--- src/rtl/uart_tx_mmio_pkg.sv ---
// rtl/uart_tx_mmio_pkg.sv - shared constants for the memory-mapped UART transmitter
//
// Purpose : TX state encoding, status word bit positions, register word offsets
//           and a count-saturation helper shared by the uart_tx_mmio files.
// Ports   : none (package).
package uart_tx_mmio_pkg;

    typedef enum logic [1:0] {
        ST_IDLE  = 2'd0,
        ST_START = 2'd1,
        ST_DATA  = 2'd2,
        ST_STOP  = 2'd3
    } tx_state_t;

    // Status word bit positions
    localparam int STAT_BUSY    = 0;
    localparam int STAT_FULL    = 1;
    localparam int STAT_EMPTY   = 2;
    localparam int STAT_OVF     = 3;
    localparam int STAT_CNT_LSB = 4;

    // Register word offsets from BASE_WADDR
    localparam logic [29:0] REG_OFF_DATA   = 30'd0;
    localparam logic [29:0] REG_OFF_STATUS = 30'd1;

    // FIFO count as reported in the 4-bit status field
    function automatic logic [3:0] sat_count4(input int unsigned c);
        logic [3:0] r;
        r = (c > 32'd15) ? 4'hF : c[3:0];
        return r;
    endfunction

endpackage

--- src/rtl/uart_tx_mmio_fifo_sync.sv ---
// rtl/uart_tx_mmio_fifo_sync.sv - synchronous FIFO with push/pop/full/empty/count
//
// Purpose : Generic single-clock FIFO, first-word fall-through read data.
// Ports   : clk, rst (async active-low)
//           i_push, i_wdata  - write side; dropped when full unless popping too
//           i_pop, o_rdata   - read side; o_rdata is the head entry
//           o_full, o_empty, o_count - occupancy
module fifo_sync #(
    parameter int WIDTH = 8,
    parameter int DEPTH = 8,
    localparam int AW   = $clog2(DEPTH)
) (
    input  logic             clk,
    input  logic             rst,
    input  logic             i_push,
    input  logic [WIDTH-1:0] i_wdata,
    input  logic             i_pop,
    output logic [WIDTH-1:0] o_rdata,
    output logic             o_full,
    output logic             o_empty,
    output logic [AW:0]      o_count
);

    logic [WIDTH-1:0] r_mem [DEPTH];
    logic [AW-1:0]    r_wr_ptr;
    logic [AW-1:0]    r_rd_ptr;
    logic [AW:0]      r_count;
    logic             w_do_push;
    logic             w_do_pop;

    assign o_full  = (r_count == (AW+1)'(DEPTH));
    assign o_empty = (r_count == '0);
    assign o_count = r_count;
    assign o_rdata = r_mem[r_rd_ptr];

    // A pop in the same cycle frees the slot, so a push while full is still taken.
    // When full the write slot is the head slot; the head is read before it is overwritten.
    assign w_do_pop  = i_pop && !o_empty;
    assign w_do_push = i_push && (!o_full || w_do_pop);

    always_ff @(posedge clk) begin
        if (w_do_push) begin
            r_mem[r_wr_ptr] <= i_wdata;
        end
    end

    always_ff @(posedge clk or negedge rst) begin
        if (!rst) begin
            r_wr_ptr <= '0;
            r_rd_ptr <= '0;
            r_count  <= '0;
        end else begin
            if (w_do_push) begin
                r_wr_ptr <= r_wr_ptr + 1'b1;
            end
            if (w_do_pop) begin
                r_rd_ptr <= r_rd_ptr + 1'b1;
            end
            case ({w_do_push, w_do_pop})
                2'b10:   r_count <= r_count + 1'b1;
                2'b01:   r_count <= r_count - 1'b1;
                default: r_count <= r_count;
            endcase
        end
    end

endmodule

--- src/rtl/uart_tx_mmio.sv ---
// rtl/uart_tx_mmio.sv - memory-mapped 8N1 UART transmitter on the core store bus
//
// Purpose : Byte stores to BASE_WADDR are queued and sent as 8N1 frames on tx.
//           BASE_WADDR+1 is a status word (busy/full/empty/ovf/count); storing
//           bit3=1 there clears the sticky overflow flag.
// Ports   : clk, rst (async active-low)
//           addr[29:0], data_in[31:0], wes[3:0] - core store/read bus
//           rdata[31:0], hit                     - registered one-cycle read return
//           tx                                   - serial line, idle high
module uart_tx_mmio
    import uart_tx_mmio_pkg::*;
#(
    parameter logic [29:0] BASE_WADDR = 30'h0000_0400,
    parameter int          CLK_DIV    = 868,
    parameter int          FIFO_DEPTH = 8
) (
    input  logic        clk,
    input  logic        rst,
    input  logic [29:0] addr,
    input  logic [31:0] data_in,
    input  logic [3:0]  wes,
    output logic [31:0] rdata,
    output logic        hit,
    output logic        tx
);

    localparam int                BAUD_W      = $clog2(CLK_DIV);
    localparam int                CNT_W       = $clog2(FIFO_DEPTH) + 1;
    localparam logic [BAUD_W-1:0] BAUD_LAST   = BAUD_W'(CLK_DIV - 1);
    localparam logic [29:0]       DATA_WADDR  = BASE_WADDR + REG_OFF_DATA;
    localparam logic [29:0]       STAT_WADDR  = BASE_WADDR + REG_OFF_STATUS;

    tx_state_t         r_state;
    logic [BAUD_W-1:0] r_baud;
    logic [2:0]        r_bit_idx;
    logic [7:0]        r_shift;
    logic              r_tx;
    logic              r_ovf;
    logic [31:0]       r_rdata;
    logic              r_hit;

    logic              w_sel_data;
    logic              w_sel_stat;
    logic              w_push;
    logic              w_pop;
    logic              w_ovf_clr;
    logic              w_baud_last;
    logic [7:0]        w_fifo_data;
    logic              w_full;
    logic              w_empty;
    logic [CNT_W-1:0]  w_count;
    logic [31:0]       w_status;
    logic              w_unused_bus;

    assign w_sel_data  = (addr == DATA_WADDR);
    assign w_sel_stat  = (addr == STAT_WADDR);
    assign w_push      = w_sel_data && wes[0];
    assign w_ovf_clr   = w_sel_stat && wes[0] && data_in[3];
    assign w_baud_last = (r_baud == BAUD_LAST);

    // The FSM takes a byte from IDLE, or on the final stop-bit cycle so frames abut.
    assign w_pop = !w_empty &&
                   ((r_state == ST_IDLE) || ((r_state == ST_STOP) && w_baud_last));

    assign w_unused_bus = ^{data_in[31:8], wes[3:1]};

    fifo_sync #(
        .WIDTH (8),
        .DEPTH (FIFO_DEPTH)
    ) u_fifo (
        .clk     (clk),
        .rst     (rst),
        .i_push  (w_push),
        .i_wdata (data_in[7:0]),
        .i_pop   (w_pop),
        .o_rdata (w_fifo_data),
        .o_full  (w_full),
        .o_empty (w_empty),
        .o_count (w_count)
    );

    always_comb begin
        w_status                                = '0;
        w_status[STAT_BUSY]                     = (r_state != ST_IDLE);
        w_status[STAT_FULL]                     = w_full;
        w_status[STAT_EMPTY]                    = w_empty;
        w_status[STAT_OVF]                      = r_ovf;
        w_status[STAT_CNT_LSB+3:STAT_CNT_LSB]   = sat_count4(32'(w_count));
    end

    // Sticky overflow: a dropped push wins over a simultaneous clear.
    always_ff @(posedge clk or negedge rst) begin
        if (!rst) begin
            r_ovf <= 1'b0;
        end else if (w_push && w_full && !w_pop) begin
            r_ovf <= 1'b1;
        end else if (w_ovf_clr) begin
            r_ovf <= 1'b0;
        end
    end

    always_ff @(posedge clk or negedge rst) begin
        if (!rst) begin
            r_rdata <= '0;
            r_hit   <= 1'b0;
        end else begin
            r_rdata <= w_sel_stat ? w_status : 32'd0;
            r_hit   <= w_sel_data || w_sel_stat;
        end
    end

    // TX FSM: the shift register moves right once per data bit so tx always takes bit 1 next.
    always_ff @(posedge clk or negedge rst) begin
        if (!rst) begin
            r_state   <= ST_IDLE;
            r_baud    <= '0;
            r_bit_idx <= '0;
            r_shift   <= '0;
            r_tx      <= 1'b1;
        end else begin
            case (r_state)
                ST_IDLE: begin
                    if (!w_empty) begin
                        r_shift <= w_fifo_data;
                        r_baud  <= '0;
                        r_tx    <= 1'b0;
                        r_state <= ST_START;
                    end
                end
                ST_START: begin
                    if (w_baud_last) begin
                        r_baud    <= '0;
                        r_bit_idx <= '0;
                        r_tx      <= r_shift[0];
                        r_state   <= ST_DATA;
                    end else begin
                        r_baud <= r_baud + 1'b1;
                    end
                end
                ST_DATA: begin
                    if (w_baud_last) begin
                        r_baud <= '0;
                        if (r_bit_idx == 3'd7) begin
                            r_tx    <= 1'b1;
                            r_state <= ST_STOP;
                        end else begin
                            r_bit_idx <= r_bit_idx + 1'b1;
                            r_shift   <= {1'b0, r_shift[7:1]};
                            r_tx      <= r_shift[1];
                        end
                    end else begin
                        r_baud <= r_baud + 1'b1;
                    end
                end
                ST_STOP: begin
                    if (w_baud_last) begin
                        r_baud <= '0;
                        if (!w_empty) begin
                            r_shift <= w_fifo_data;
                            r_tx    <= 1'b0;
                            r_state <= ST_START;
                        end else begin
                            r_state <= ST_IDLE;
                        end
                    end else begin
                        r_baud <= r_baud + 1'b1;
                    end
                end
                default: begin
                    r_state <= ST_IDLE;
                    r_tx    <= 1'b1;
                end
            endcase
        end
    end

    assign rdata = r_rdata;
    assign hit   = r_hit;
    assign tx    = r_tx;

endmodule

--- config.mk ---
export PLATFORM = ihp-sg13g2
export DESIGN_NAME = uart_tx_mmio
export DESIGN_NICKNAME = d
export VERILOG_FILES = /design/src/rtl/uart_tx_mmio_pkg.sv /design/src/rtl/uart_tx_mmio_fifo_sync.sv /design/src/rtl/uart_tx_mmio.sv
export SDC_FILE = /design/constraint.sdc
export NUM_CORES = 1
export LEC_CHECK = 0
export BUFFER_PORTS_ARGS = -buffer_cell sg13g2_buf_2
export CORE_UTILIZATION = 40
export CTS_CLUSTER_DIAMETER = 40
export DETAILED_ROUTE_END_ITERATION = 6
export SETUP_SLACK_MARGIN = 0.05
export SYNTH_ARGS = -nofsm -noshare
export SYNTH_HDL_FRONTEND = slang
export SYNTH_SLANG_ARGS = --single-unit
export TNS_END_PERCENT = 10
--- constraint.sdc ---
create_clock -name clk -period 1.8 [get_ports clk]
set_clock_uncertainty 0.2 [all_clocks]
set_input_delay 0.36 -clock clk [delete_from_list [all_inputs] [get_ports clk]]
set_output_delay 0.36 -clock clk [all_outputs]
set_load 0.1 [all_outputs]
# ---- Word-level counts from Yosys, hierarchy flattened
# Memory sizes are Yosys's and may differ from the RTL's.
# Cells that the tools add are included.
# Widths: inputs -> output; s select.
dict set report word_totals {
  memories 1
  out_inout_bits 34
  ramBits 64
  reg_bits 44
  elab_cells 92
  input_bits 68
}
# memory words word_bits read_ports rd_ports_with_merged_regs wr line
set memory_table {}
lappend memory_table {u_fifo.r_mem 8 8 1 0 1 uart_tx_mmio_fifo_sync.sv:24} ;# logic [WIDTH-1:0] r_mem [DEPTH];
dict set report classes {
  reduce_logical 27
  n_eq_ne 16
  n_addsub 6
  muxes 31
}
# cell count
set ops {}
lappend ops {{$eq 30x11->1 const B} 2}
lappend ops {{$mux 8} 5}
lappend ops {{$pmux 8 s3} 1}
lappend ops {{$mux 10} 2}
lappend ops {{$pmux 10 s2} 1}
lappend ops {{$ne 2x2->1 const B} 6}
lappend ops {{$add 10x1->10 const B} 1}
lappend ops {{$eq 10x10->1 const B} 1}
lappend ops {{$mux 1} 10}
lappend ops {{$mux 2} 5}
lappend ops {{$add 3x1->3 const B} 3}
lappend ops {{$logic_and 1x1->1} 9}
lappend ops {{$mux 3} 3}
lappend ops {{$pmux 2 s4} 1}
lappend ops {{$pmux 4 s2} 1}
lappend ops {{$reduce_and 4->1} 2}
lappend ops {{$reduce_bool 2->1} 4}
lappend ops {{$eq 2x2->1 const B} 3}
lappend ops {{$pmux 3 s2} 1}
lappend ops {{$reduce_and 5->1} 1}
lappend ops {{$add 4x1->4 const B} 1}
lappend ops {{$eq 2x1->1 const B} 2}
lappend ops {{$eq 4x4->1 const B} 1}
lappend ops {{$logic_not 4->1} 1}
lappend ops {{9 further kinds} 13}

# ---- Depth between registers and ports, before layout
# Gate-level depths: netlist (run 1).
dict set report logic_depth {
  depth_word 9
  ltp_mapped 9
  ltp_nobuf 6
}

# ---- Modules after synthesis
# Synthesis (run 1) repeated with hierarchy kept, for this count alone.
dict set report unflattened {
  cells_unflattened 448
  hier_area_um2 9866.5
}
# mod n_inst area_each_um2 seq_area_each_um2 cells_per_inst
set by_module_without_submodules {}
lappend by_module_without_submodules {fifo_sync 1 6490.0 3625.2 244}
lappend by_module_without_submodules {uart_tx_mmio 1 3376.5 1665.6 204}

# ---- Worst setup path after synthesis (run 1)
# No wires, ideal clock.
dict set report synth_path {
  kind {input-to-reg}
  startpoint {in addr[12]}
  endpoint {mem u_fifo.r_mem[3][0]}
  path_stages 7
  required_ns 1.482
  slack_ns 0.063
  path_buffers 1
  t_arrival_ns 1.420
  setup_time_ns 0.118
  path_cell_list {nor3_2 nand4_1 nor4_2 nor2b_2 nand4_1 buf_4 mux2_1}
}
dict set report synth_between {
  elab_chain_cells 5
}
# item line
set synth_rtl {}
lappend synth_rtl {{from (decl)} uart_tx_mmio.sv:19} ;# input logic [29:0] addr,
lappend synth_rtl {{$eq 30x11->1} uart_tx_mmio.sv:55} ;# assign w_sel_data = (addr == DATA_WADDR);
lappend synth_rtl {{$logic_and 1x1->1} uart_tx_mmio.sv:57} ;# assign w_push = w_sel_data && wes[0];
lappend synth_rtl {{$logic_and 1x1->1} uart_tx_mmio_fifo_sync.sv:39} ;# assign w_do_push = i_push && (!o_full || w_do_pop);
lappend synth_rtl {{$mux 1} uart_tx_mmio_fifo_sync.sv:42} ;# if (w_do_push) begin
lappend synth_rtl {{$mux 1 (implied by the code)} uart_tx_mmio_fifo_sync.sv:43} ;# r_mem[r_wr_ptr] <= i_wdata;
lappend synth_rtl {{to (decl)} uart_tx_mmio_fifo_sync.sv:24}
# No other way between the ends.

# ---- Final worst setup path (run 1)
dict set report layout_path {
  startpoint {in addr[0]}
  endpoint {mem u_fifo.r_mem[7][2]}
}
# Same word-level chain as after synthesis.

==> results of run 1 <==
## layer usage
layer   vias to the layer above  GRT usage
Metal4                        0          0
Metal3                       63     0.0976
Metal2                     1589      0.158
Metal5                        -          0
Metal1                     1887          -
## cells by family (layout without fill, tap and decap cells)
logic type,Yosys count,count (layout),share of synthesized area
XOR/XNOR,12,12,0.0181
multiplexers,88,88,0.199
AND/OR/NAND/NOR,118,118,0.117
buffers and inverters,74,131,0.0587
flip-flops,108,108,0.549
other,2,88,0.00150
AO/OA/AOI/OAI,57,57,0.0575
## registers in the layout (all words and copies together), names as in the netlist
signal / cells
hit: 1
r_baud: 10
r_bit_idx: 3
r_ovf: 1
r_shift: 8
r_state: 2
rdata: 8
tx: 1
u_fifo.o_count: 4
u_fifo.r_mem: 64
u_fifo.r_rd_ptr: 3
u_fifo.r_wr_ptr: 3
## worst max-delay path, delay by kind of cell
kind                   cells  cell delay, ns
muxes                      1            0.14
buffers and inverters      5            0.81
and+or+nand+nor            3            0.38
## power by group through the flow
stage | Sequential, mW | Combinational, mW | Clock [mW]
floorplan | 3.26 | 0.134 | 0
global placement | 3.25 | 0.171 | 0
global route | 3.22 | 0.192 | 2.13
finish | 3.22 | 0.180 | 2.01
CTS | 3.22 | 0.175 | 2.04
detailed placement | 3.25 | 0.173 | 0
## layout make-up
class,count,share of cell area
sequential,108,0.461
multi-input combinational,275,0.330
inverter,15,0.00711
clock buffer,17,0.0652
clock inverter,4,0.00189
timing repair buffer,95,0.0796
tie,88,0.0556
## cells in the mapped netlist, types with 6 or more instances
master    count
nor4_1        6
a22oi_1      11
nand3_1      12
and2_1       15
mux4_1       16
nand2_1      29
o21ai_1      34
buf_2         7
nand4_1       7
xor2_1        6
a21oi_1       8
nor3_1        6
buf_4         6
nand2b_1      8
mux2_1       72
inv_1        15
buf_1        46
dfrbpq_1    108
nor2_1       15
xnor2_1       6
## how the worst max path moves through the flow
| stage | to | slack [ns] | depth (start not counted) |
|---|---|---|---|
| after floorplan | u_fifo.r_mem[3][0] | 0.06 | 7 |
| after global placement | u_fifo.r_mem[0][1] | -0.11 | 8 |
| after detailed placement | u_fifo.r_mem[3][0] | -0.13 | 8 |
| after CTS | u_fifo.r_mem[3][2] | 0.06 | 9 |
| after global routing | r_shift[5] | 0.02 | 8 |
| final | u_fifo.r_mem[7][2] | 0.08 | 9 |
## what timing repair did
action                                 4_1_cts  5_1_grt
setup buffers                                0        3
hold buffers                                 1        0
resized for setup                            0       10
setup endpoints to repair                    0       73
endpoints found under the hold margin        1        0
## stage by stage
step | instances | utilization | hold WS (ns) | TNS, ns
2_1_floorplan | 545 | - | 0.0650 | 0
3_3_place_gp | 577 | 0.456 | 0.0732 | -4.95
3_5_place_dp | 577 | 0.456 | 0.0832 | -6.07
4_1_cts | 599 | 0.489 | 0.0358 | 0
5_1_grt | 602 | 0.492 | 0.0615 | 0
6_report | 602 | 0.492 | 0.0589 | 0
==> flow_summary_export.csv, run 1 <==
group,metric,value,unit
detailed_routing,drt_wl_total,16200,um
die,die_h,190,um
die,core,0.0234,sq mm
finish,final_cell_mix,"105 x dfrbpq_1, 72 x mux2_1, 64 x tiehi",
placement,dp_hpwl,11900,um
placement,io_buffers,50,
global_route,antenna_found_initial,0,
synthesis,yosys_warnings,1,
finish,mostFrequentLayoutCell,"dfrbpq_1",
run_status,status,"finished with violations",
setup_path,worst_setup_path_start_kind,"primary input",
setup_path,worst_path_max_delay_cell,"dlygate4sd3_1",
setup_path,path_cells,"dlygate4sd3_1, buf_2, nor2b_1, buf_2, nand2_2, inv_1, nand4_1, buf_8, mux2_1",
clocking,clockBufferDepth,2,
synthesis,ys_types,35,
die,ios,102,
placement,post_dp_cell_area,0.0106,sq mm
sta,setup_ws,0.0842,ns
detailed_routing,viasPerCell,5.88,
run_status,violations,"fanout limit",
power,power_leakage,814,nW
detailed_routing,dr.pass1.iters,4,
setup_path,crit_start,"addr[0]",
finish,diodes,0,
die,n_tap_cell,0,
setup_path,r2r_setup_slack,0.10,ns
detailed_routing,drt_iter0_drc,192,
sta,rsz0062_at_grt,"true",
hold_path,hold_depth,3,
power,p_comb_frac,0.033,
synthesis,yosys.area.top_type,"dfrbpq_1",
sta,slew_headroom,0.849,
finish,layout-drive-gt1-share,0.164,
finish,nets,668,
detailed_routing,vias,3539,
setup_path,crit_path_frequent_cell,"buf_2",
finish,fill_cells,1290,
global_route,grt_overflow_total,0,
die,dieArea,0.0362,sq mm
detailed_routing,wl_metal2,8920,um
power,p_per_area,471,mW/mm^2
synthesis,netlist_area,0.00965,sq mm
synthesis,yosys_most_used_dff,"dfrbpq_1",
power,switching_share,0.152,
synthesis,synth_top_area_frac,0.549,
die,initial_core_util,0.413,
finish,syn_to_final_growth,19.1,%
setup_path,path_max_fanout,8,
finish,seq_area,0.00530,sq mm
setup_path,cp_data_arrival_time,1.69,ns
clocking,htreeDepth,4,
sta,drv_fanout,1,
detailed_routing,detail-route-antenna-nets,0,
power,p_int,4.59,mW
power,p_seq_frac,0.596,
clocking,insertion_delay,0.30,ns
synthesis,syn_avg_cell_area,21.0,sq um
synthesis,yosys-top-cells-area,"dfrbpq_1 55%, mux2_1 14%, mux4_1 6.3%, buf_1 3.5%, o21ai_1 3.2%",
setup_path,cp-end-kind,"flop",
sta,final_hold_viol_count,0,
placement,place_ws,-0.128,ns
detailed_routing,top_layer_used,"Metal4",
synthesis,ys_seq_area_frac,0.549,
global_route,grt_pass1_vias,3778,
hold_path,hold_end,"r_ovf",
synthesis,ys_ff_latch,108,
clocking,root_buffer,"buf_8",
global_route,grt_max_degree,17,
job,max_cap_violations,0,
sta,finalSetupViolations,0,
setup_path,rr_worst_depth,8,
power,clkPwrFrac,0.371,
clocking,tritoncts,"built",
detailed_routing,avgRoutedWirePerCell,27.0,um
clocking,cts_made_buffers,17,
global_route,grt_pass1_wl,25500,um
detailed_routing,metal3_length,6980,um
finish,multiInputGateArea,0.00379,sq mm
hold_path,hold_start,"wes[0]",
sta,tightest_slew,0.379,ns
detailed_routing,post-route-drc-count,0,
synthesis,synthCells,459,
setup_path,r2r-end,"r_shift[2]",
sta,fin_crit,1.72,ns
power,p_sw,821,uW
die,rows,40,
setup_path,max_stage_delay,0.36,ns
die,die_w,190,um
power,ir_drop,10800,uV
hold_path,min_path_type,"primary input to flop",
sta,post-route-period-util,0.953,
clocking,clock_sinks,108,
placement,gp_congestion,0.468,
sta,drv_slew,0,
finish,fin_area,0.0115,sq mm
global_route,track_usage,0.0622,
setup_path,cp_data_required_time,1.78,ns
sta,fmax,0.583,GHz
clocking,path_clk_slew,0.03,ns
setup_path,r2r_start,"r_baud[4]",
power,fin_total_pwr,5.41,mW
setup_path,crit_type,"primary input to flop",
detailed_routing,wl_metal4,336,um
(Power assumes the default switching activity.)
==> inputs of run 2 (changes only) <==
- CORE_MARGIN: unset -> 25
==> run 2 against run 1 <==
  * The flow still finishes with violations (fanout limit)
  * Register-to-register slack improved by 0.03 ns
  * Worst hold slack worse by 0.031 ns
  * Die area grew 16%
  * Via count increased by 1.1%
  * Cell count is 0.66% higher
  * Non-clock buffer count up 4
  * Critical path depth fell by 1
==> flow_summary_export.csv, run 2 (same netlist as run 1, synthesis figures left out) <==
group,metric,value,unit
run_status,status,"finished with violations",
run_status,violations,"fanout limit",
finish,diodes,0,
sta,fin_hold_ws,0.0283,ns
finish,layout-drive-gt1-share,0.158,
finish,fin_util,0.493,
die,rows,40,
detailed_routing,vias,3579,
hold_path,hold_end,"r_ovf",
power,ir_drop,16500,uV
power,fin_total_pwr,5.42,mW
finish,fin_area,0.0115,sq mm
setup_path,r2r_start,"r_baud[3]",
clocking,tritoncts,"built",
placement,io_buffers,50,
die,die_w,205,um
finish,reg_top3,"u_fifo.r_mem (64), r_baud (10)",
sta,fin_crit,1.67,ns
hold_path,hold_start,"addr[0]",
detailed_routing,dr.pass1.iters,4,
placement,gp_congestion,0.549,
setup_path,cp-end-kind,"flop",
setup_path,crit_type,"flop to flop",
sta,post-route-period-util,0.926,
sta,tightest_slew,0.342,ns
global_route,grt_overflow_total,0,
placement,post_dp_cell_area,0.0107,sq mm
clocking,clockBufferDepth,2,
placement,dp_hpwl,12600,um
sta,rsz0062_at_grt,"true",
sta,final_hold_viol_count,0,
finish,syn_to_final_growth,19.4,%
detailed_routing,post-route-drc-count,0,
job,max_cap_violations,0,
clocking,htreeDepth,4,
setup_path,r2r-end,"u_fifo.r_mem[0][3]",
hold_path,min_path_type,"primary input to flop",
finish,largest-register,"u_fifo.r_mem",
setup_path,rr_worst_depth,8,
die,core,0.0234,sq mm
die,die_h,205,um
sta,fmax,0.600,GHz
clocking,path_clk_slew,0.03,ns
setup_path,r2r_setup_slack,0.13,ns
sta,drv_fanout,1,
hold_path,hold_depth,2,
power,p_per_area,470,mW/mm^2
clocking,root_buffer,"buf_8",
setup_path,path_max_fanout,8,
finish,mostFrequentLayoutCell,"dfrbpq_1",
clocking,cts_made_buffers,17,
die,n_tap_cell,0,
global_route,grt_max_degree,17,
finish,nets,672,
finish,largest_reg_flops,64,
setup_path,cp_data_arrival_time,1.64,ns
detailed_routing,detail-route-antenna-nets,0,
die,ios,102,
global_route,grt_pass1_vias,3757,
detailed_routing,drt_wl_total,17000,um
setup_path,cp_data_required_time,1.78,ns
global_route,grt_pass1_wl,25900,um
global_route,track_usage,0.0543,
die,initial_core_util,0.413,
finish,final_cell_mix,"104 x dfrbpq_1, 72 x mux2_1, 64 x tiehi",
global_route,antenna_found_initial,0,
power,power_leakage,810,nW
detailed_routing,avgRoutedWirePerCell,28.0,um
clocking,cts_hold_buf,0,
sta,drv_slew,0,
detailed_routing,drt_iter0_drc,173,
die,dieArea,0.0421,sq mm
clocking,clock_sinks,108,
setup_path,worst_setup_path_start_kind,"flop",
detailed_routing,viasPerCell,5.91,
sta,finalSetupViolations,0,
clocking,insertion_delay,0.30,ns
sta,slew_headroom,0.864,
## run 2: layout make-up
| class | instances | area, sq um |
|---|---|---|
| multi-input cells | 275 | 3790 |
| inverters | 15 | 81.6 |
| tie cells | 88 | 639 |
| clock inverters | 4 | 21.8 |
| clock buffers | 17 | 749 |
| fillers | 1293 | 11900 |
| flip-flops and latches | 108 | 5300 |
| repair buffers | 99 | 934 |
## run 2: metrics by stage
step                      setup slack [ns]  std cells  setup TNS, ns
after floorplan                     0.0626        545              0
final                                0.133        606              0
after global placement             -0.0787        580          -3.84
after CTS                           0.0516        601              0
after global routing                0.0404        606              0
after detailed placement            -0.157        580          -6.57
## run 2: power by group
group	total (mW)	internal, mW	switching, mW
registers	3.22	3.22	0.00000000368
logic	0.179	0.0279	0.151
clock network	2.01	1.34	0.675
total	5.42	4.59	0.826
## run 2: critical path, stage by stage (launching register included)
cell	delay [ns]
dfrbpq_2	0.19
nand2b_1	0.10
nor4_2	0.21
a21oi_2	0.12
buf_1	0.08
nand2b_2	0.14
nor3_1	0.20
buf_8	0.15
mux2_1	0.16
## run 2: worst max path at each step
stage | slack (ns) | start | end | cells past startpoint
6_report | 0.13 | r_baud[3] | u_fifo.r_mem[0][3] | 8
5_1_grt | 0.04 | r_baud[3] | u_fifo.r_mem[1][3] | 8
4_1_cts | 0.05 | r_baud[1] | u_fifo.r_mem[3][2] | 8
3_5_place_dp | -0.16 | addr[20] | u_fifo.r_mem[3][2] | 8
3_3_place_gp | -0.08 | addr[12] | u_fifo.r_mem[3][2] | 8
2_1_floorplan | 0.06 | addr[12] | u_fifo.r_mem[3][0] | 7
## run 2: what timing repair did
item | 4_1_cts | 5_1_grt
setup buffers | 0 | 5
endpoints found under the setup margin | 0 | 73
gates resized for setup | 0 | 9
## run 2: metal layers
| layer | global-route usage | wire length [um] | vias up |
|---|---|---|---|
| Metal1 | - | - | 1903 |
| Metal2 | 0.133 | 9130 | 1617 |
| Metal3 | 0.0888 | 7570 | 57 |
| Metal4 | 0 | 257 | 2 |
| Metal5 | 0 | 1 | - |
==> inputs of run 3 (changes only) <==
- CORE_ASPECT_RATIO: unset -> 1.4
==> run 3 against run 2 <==
  * The run still ends with fanout limit unresolved
  * Clock-buffer cell count is the same
  * Combinational power is essentially flat
  * Via count is essentially flat
  * Global-route usage grew 0.068 points
  * Worst setup slack lost 0.039 ns
  * Sequential cell count is the same
  * Cell area is the same
  * Clock power is essentially flat
  * Sequential power is essentially flat
  * Die area grew 0.52%
  * Critical endpoint is now u_fifo.r_mem[3][0]
==> flow_summary_export.csv, run 3 (same netlist as run 1, synthesis figures left out) <==
group,metric,value,unit
setup_path,cp-end-kind,"flop",
placement,place_inst,584,
setup_path,r2r_start,"r_baud[5]",
detailed_routing,post-route-drc-count,0,
finish,reg_top3,"u_fifo.r_mem (64), r_baud (10)",
finish,final_cell_mix,"108 x dfrbpq_1, 72 x mux2_1, 64 x tiehi",
sta,post-route-period-util,0.947,
job,max_cap_violations,0,
sta,fin_crit,1.71,ns
die,ios,102,
global_route,grt_max_degree,17,
clocking,clockBufferDepth,2,
detailed_routing,drt_iter0_drc,119,
detailed_routing,drt_wl_total,16800,um
setup_path,cp_data_arrival_time,1.68,ns
clocking,path_clk_slew,0.03,ns
sta,drv_fanout,1,
global_route,track_usage,0.0550,
die,core,0.0237,sq mm
run_status,violations,"fanout limit",
setup_path,r2r-end,"r_shift[2]",
setup_path,worst_setup_path_start_kind,"primary input",
finish,largest-register,"u_fifo.r_mem",
placement,dp_hpwl,12800,um
detailed_routing,vias,3578,
placement,place_ws,-0.191,ns
finish,multiInputGateArea,0.00378,sq mm
setup_path,path_max_fanout,8,
setup_path,cp_data_required_time,1.78,ns
sta,fmax,0.586,GHz
finish,diodes,0,
die,die_w,181,um
power,power_leakage,830,nW
hold_path,hold_depth,3,
sta,setup_ws,0.0946,ns
power,p_per_area,470,mW/mm^2
finish,largest_reg_flops,64,
power,ir_drop,9030,uV
run_status,status,"finished with violations",
sta,setup_tns,0,ns
finish,seq_area,0.00529,sq mm
detailed_routing,dr.pass1.iters,4,
sta,finalSetupViolations,0,
placement,io_buffers,50,
die,dieArea,0.0424,sq mm
sta,final_hold_viol_count,0,
global_route,grt_pass1_vias,3739,
die,n_tap_cell,0,
die,initial_core_util,0.407,
clocking,tritoncts,"built",
hold_path,min_path_type,"primary input to flop",
clocking,insertion_delay,0.30,ns
detailed_routing,detail-route-antenna-nets,0,
power,fin_total_pwr,5.42,mW
finish,mostFrequentLayoutCell,"dfrbpq_1",
finish,nets,673,
sta,slew_headroom,0.863,
global_route,grt_pass1_wl,26400,um
sta,rsz0062_at_grt,"true",
setup_path,rr_worst_depth,8,
clocking,cts_made_buffers,17,
sta,tightest_slew,0.343,ns
global_route,antenna_found_initial,0,
detailed_routing,avgRoutedWirePerCell,27.6,um
clocking,root_buffer,"buf_8",
finish,fill_cells,1323,
hold_path,hold_end,"r_ovf",
global_route,grt_overflow_total,0,
detailed_routing,viasPerCell,5.89,
finish,syn_to_final_growth,19.4,%
die,die_h,234,um
finish,stdcell_count,607,
clocking,htreeDepth,4,
die,rows,48,
setup_path,crit_type,"primary input to flop",
clocking,clock_sinks,108,
placement,gp_congestion,0.512,
hold_path,hold_start,"wes[0]",
sta,drv_slew,0,
finish,layout-drive-gt1-share,0.150,
setup_path,r2r_setup_slack,0.13,ns
-- run 3: metal layers --
layer / share of wire / wire, um / vias to the layer above / track usage
Metal2: 0.59 / 9960 / 1630 / 0.150
Metal1: - / - / 1906 / -
Metal4: 0.0063 / 106 / 0 / 0
Metal3: 0.40 / 6710 / 42 / 0.0784
Metal5: 0 / 0 / - / 0
-- run 3: timing repair --
item                                    CTS  global route
resized for setup                         0             3
hold buffers                              1             0
hold endpoints to repair                  1             0
endpoints found under the setup margin    0            67
setup buffers                             0             1
-- run 3: worst max path at each step --
stage	from	to	cells after the start
after CTS	addr[0]	u_fifo.r_mem[3][0]	9
after floorplan	addr[12]	u_fifo.r_mem[3][0]	7
final	addr[0]	u_fifo.r_mem[3][0]	9
after detailed placement	addr[12]	u_fifo.r_mem[3][0]	8
after global routing	r_baud[5]	u_fifo.r_mem[0][4]	7
after global placement	addr[12]	u_fifo.r_mem[1][4]	8
-- run 3: area by class of cell --
type,instances,area share
tie,88,0.0555
inverter,15,0.00709
clock buffer,17,0.0651
sequential,108,0.459
timing repair buffer,100,0.0824
clock inverter,4,0.00189
multi-input combinational,275,0.329
-- run 3: power by group --
group	switching [mW]	total, mW	internal [mW]
combinational	0.151	0.181	0.0298
sequential	0.00000000553	3.22	3.22
clock	0.674	2.01	1.34
total	0.825	5.42	4.59
-- run 3: critical path: stages --
cell	delay [ns]
dlygate4sd3_1	0.36
buf_2	0.08
nor2b_1	0.10
buf_1	0.13
nand2_2	0.09
inv_1	0.07
nand4_1	0.16
buf_4	0.17
mux2_1	0.15
-- run 3: through the flow --
step	instance area [sq um]	hold slack, ns	util
detailed placement	10700	0.0814	0.452
global route	11500	0.0339	0.486
CTS	11500	0.0374	0.485
finish	11500	0.0654	0.486
global placement	10700	0.0737	0.452
floorplan	10300	0.0650	-
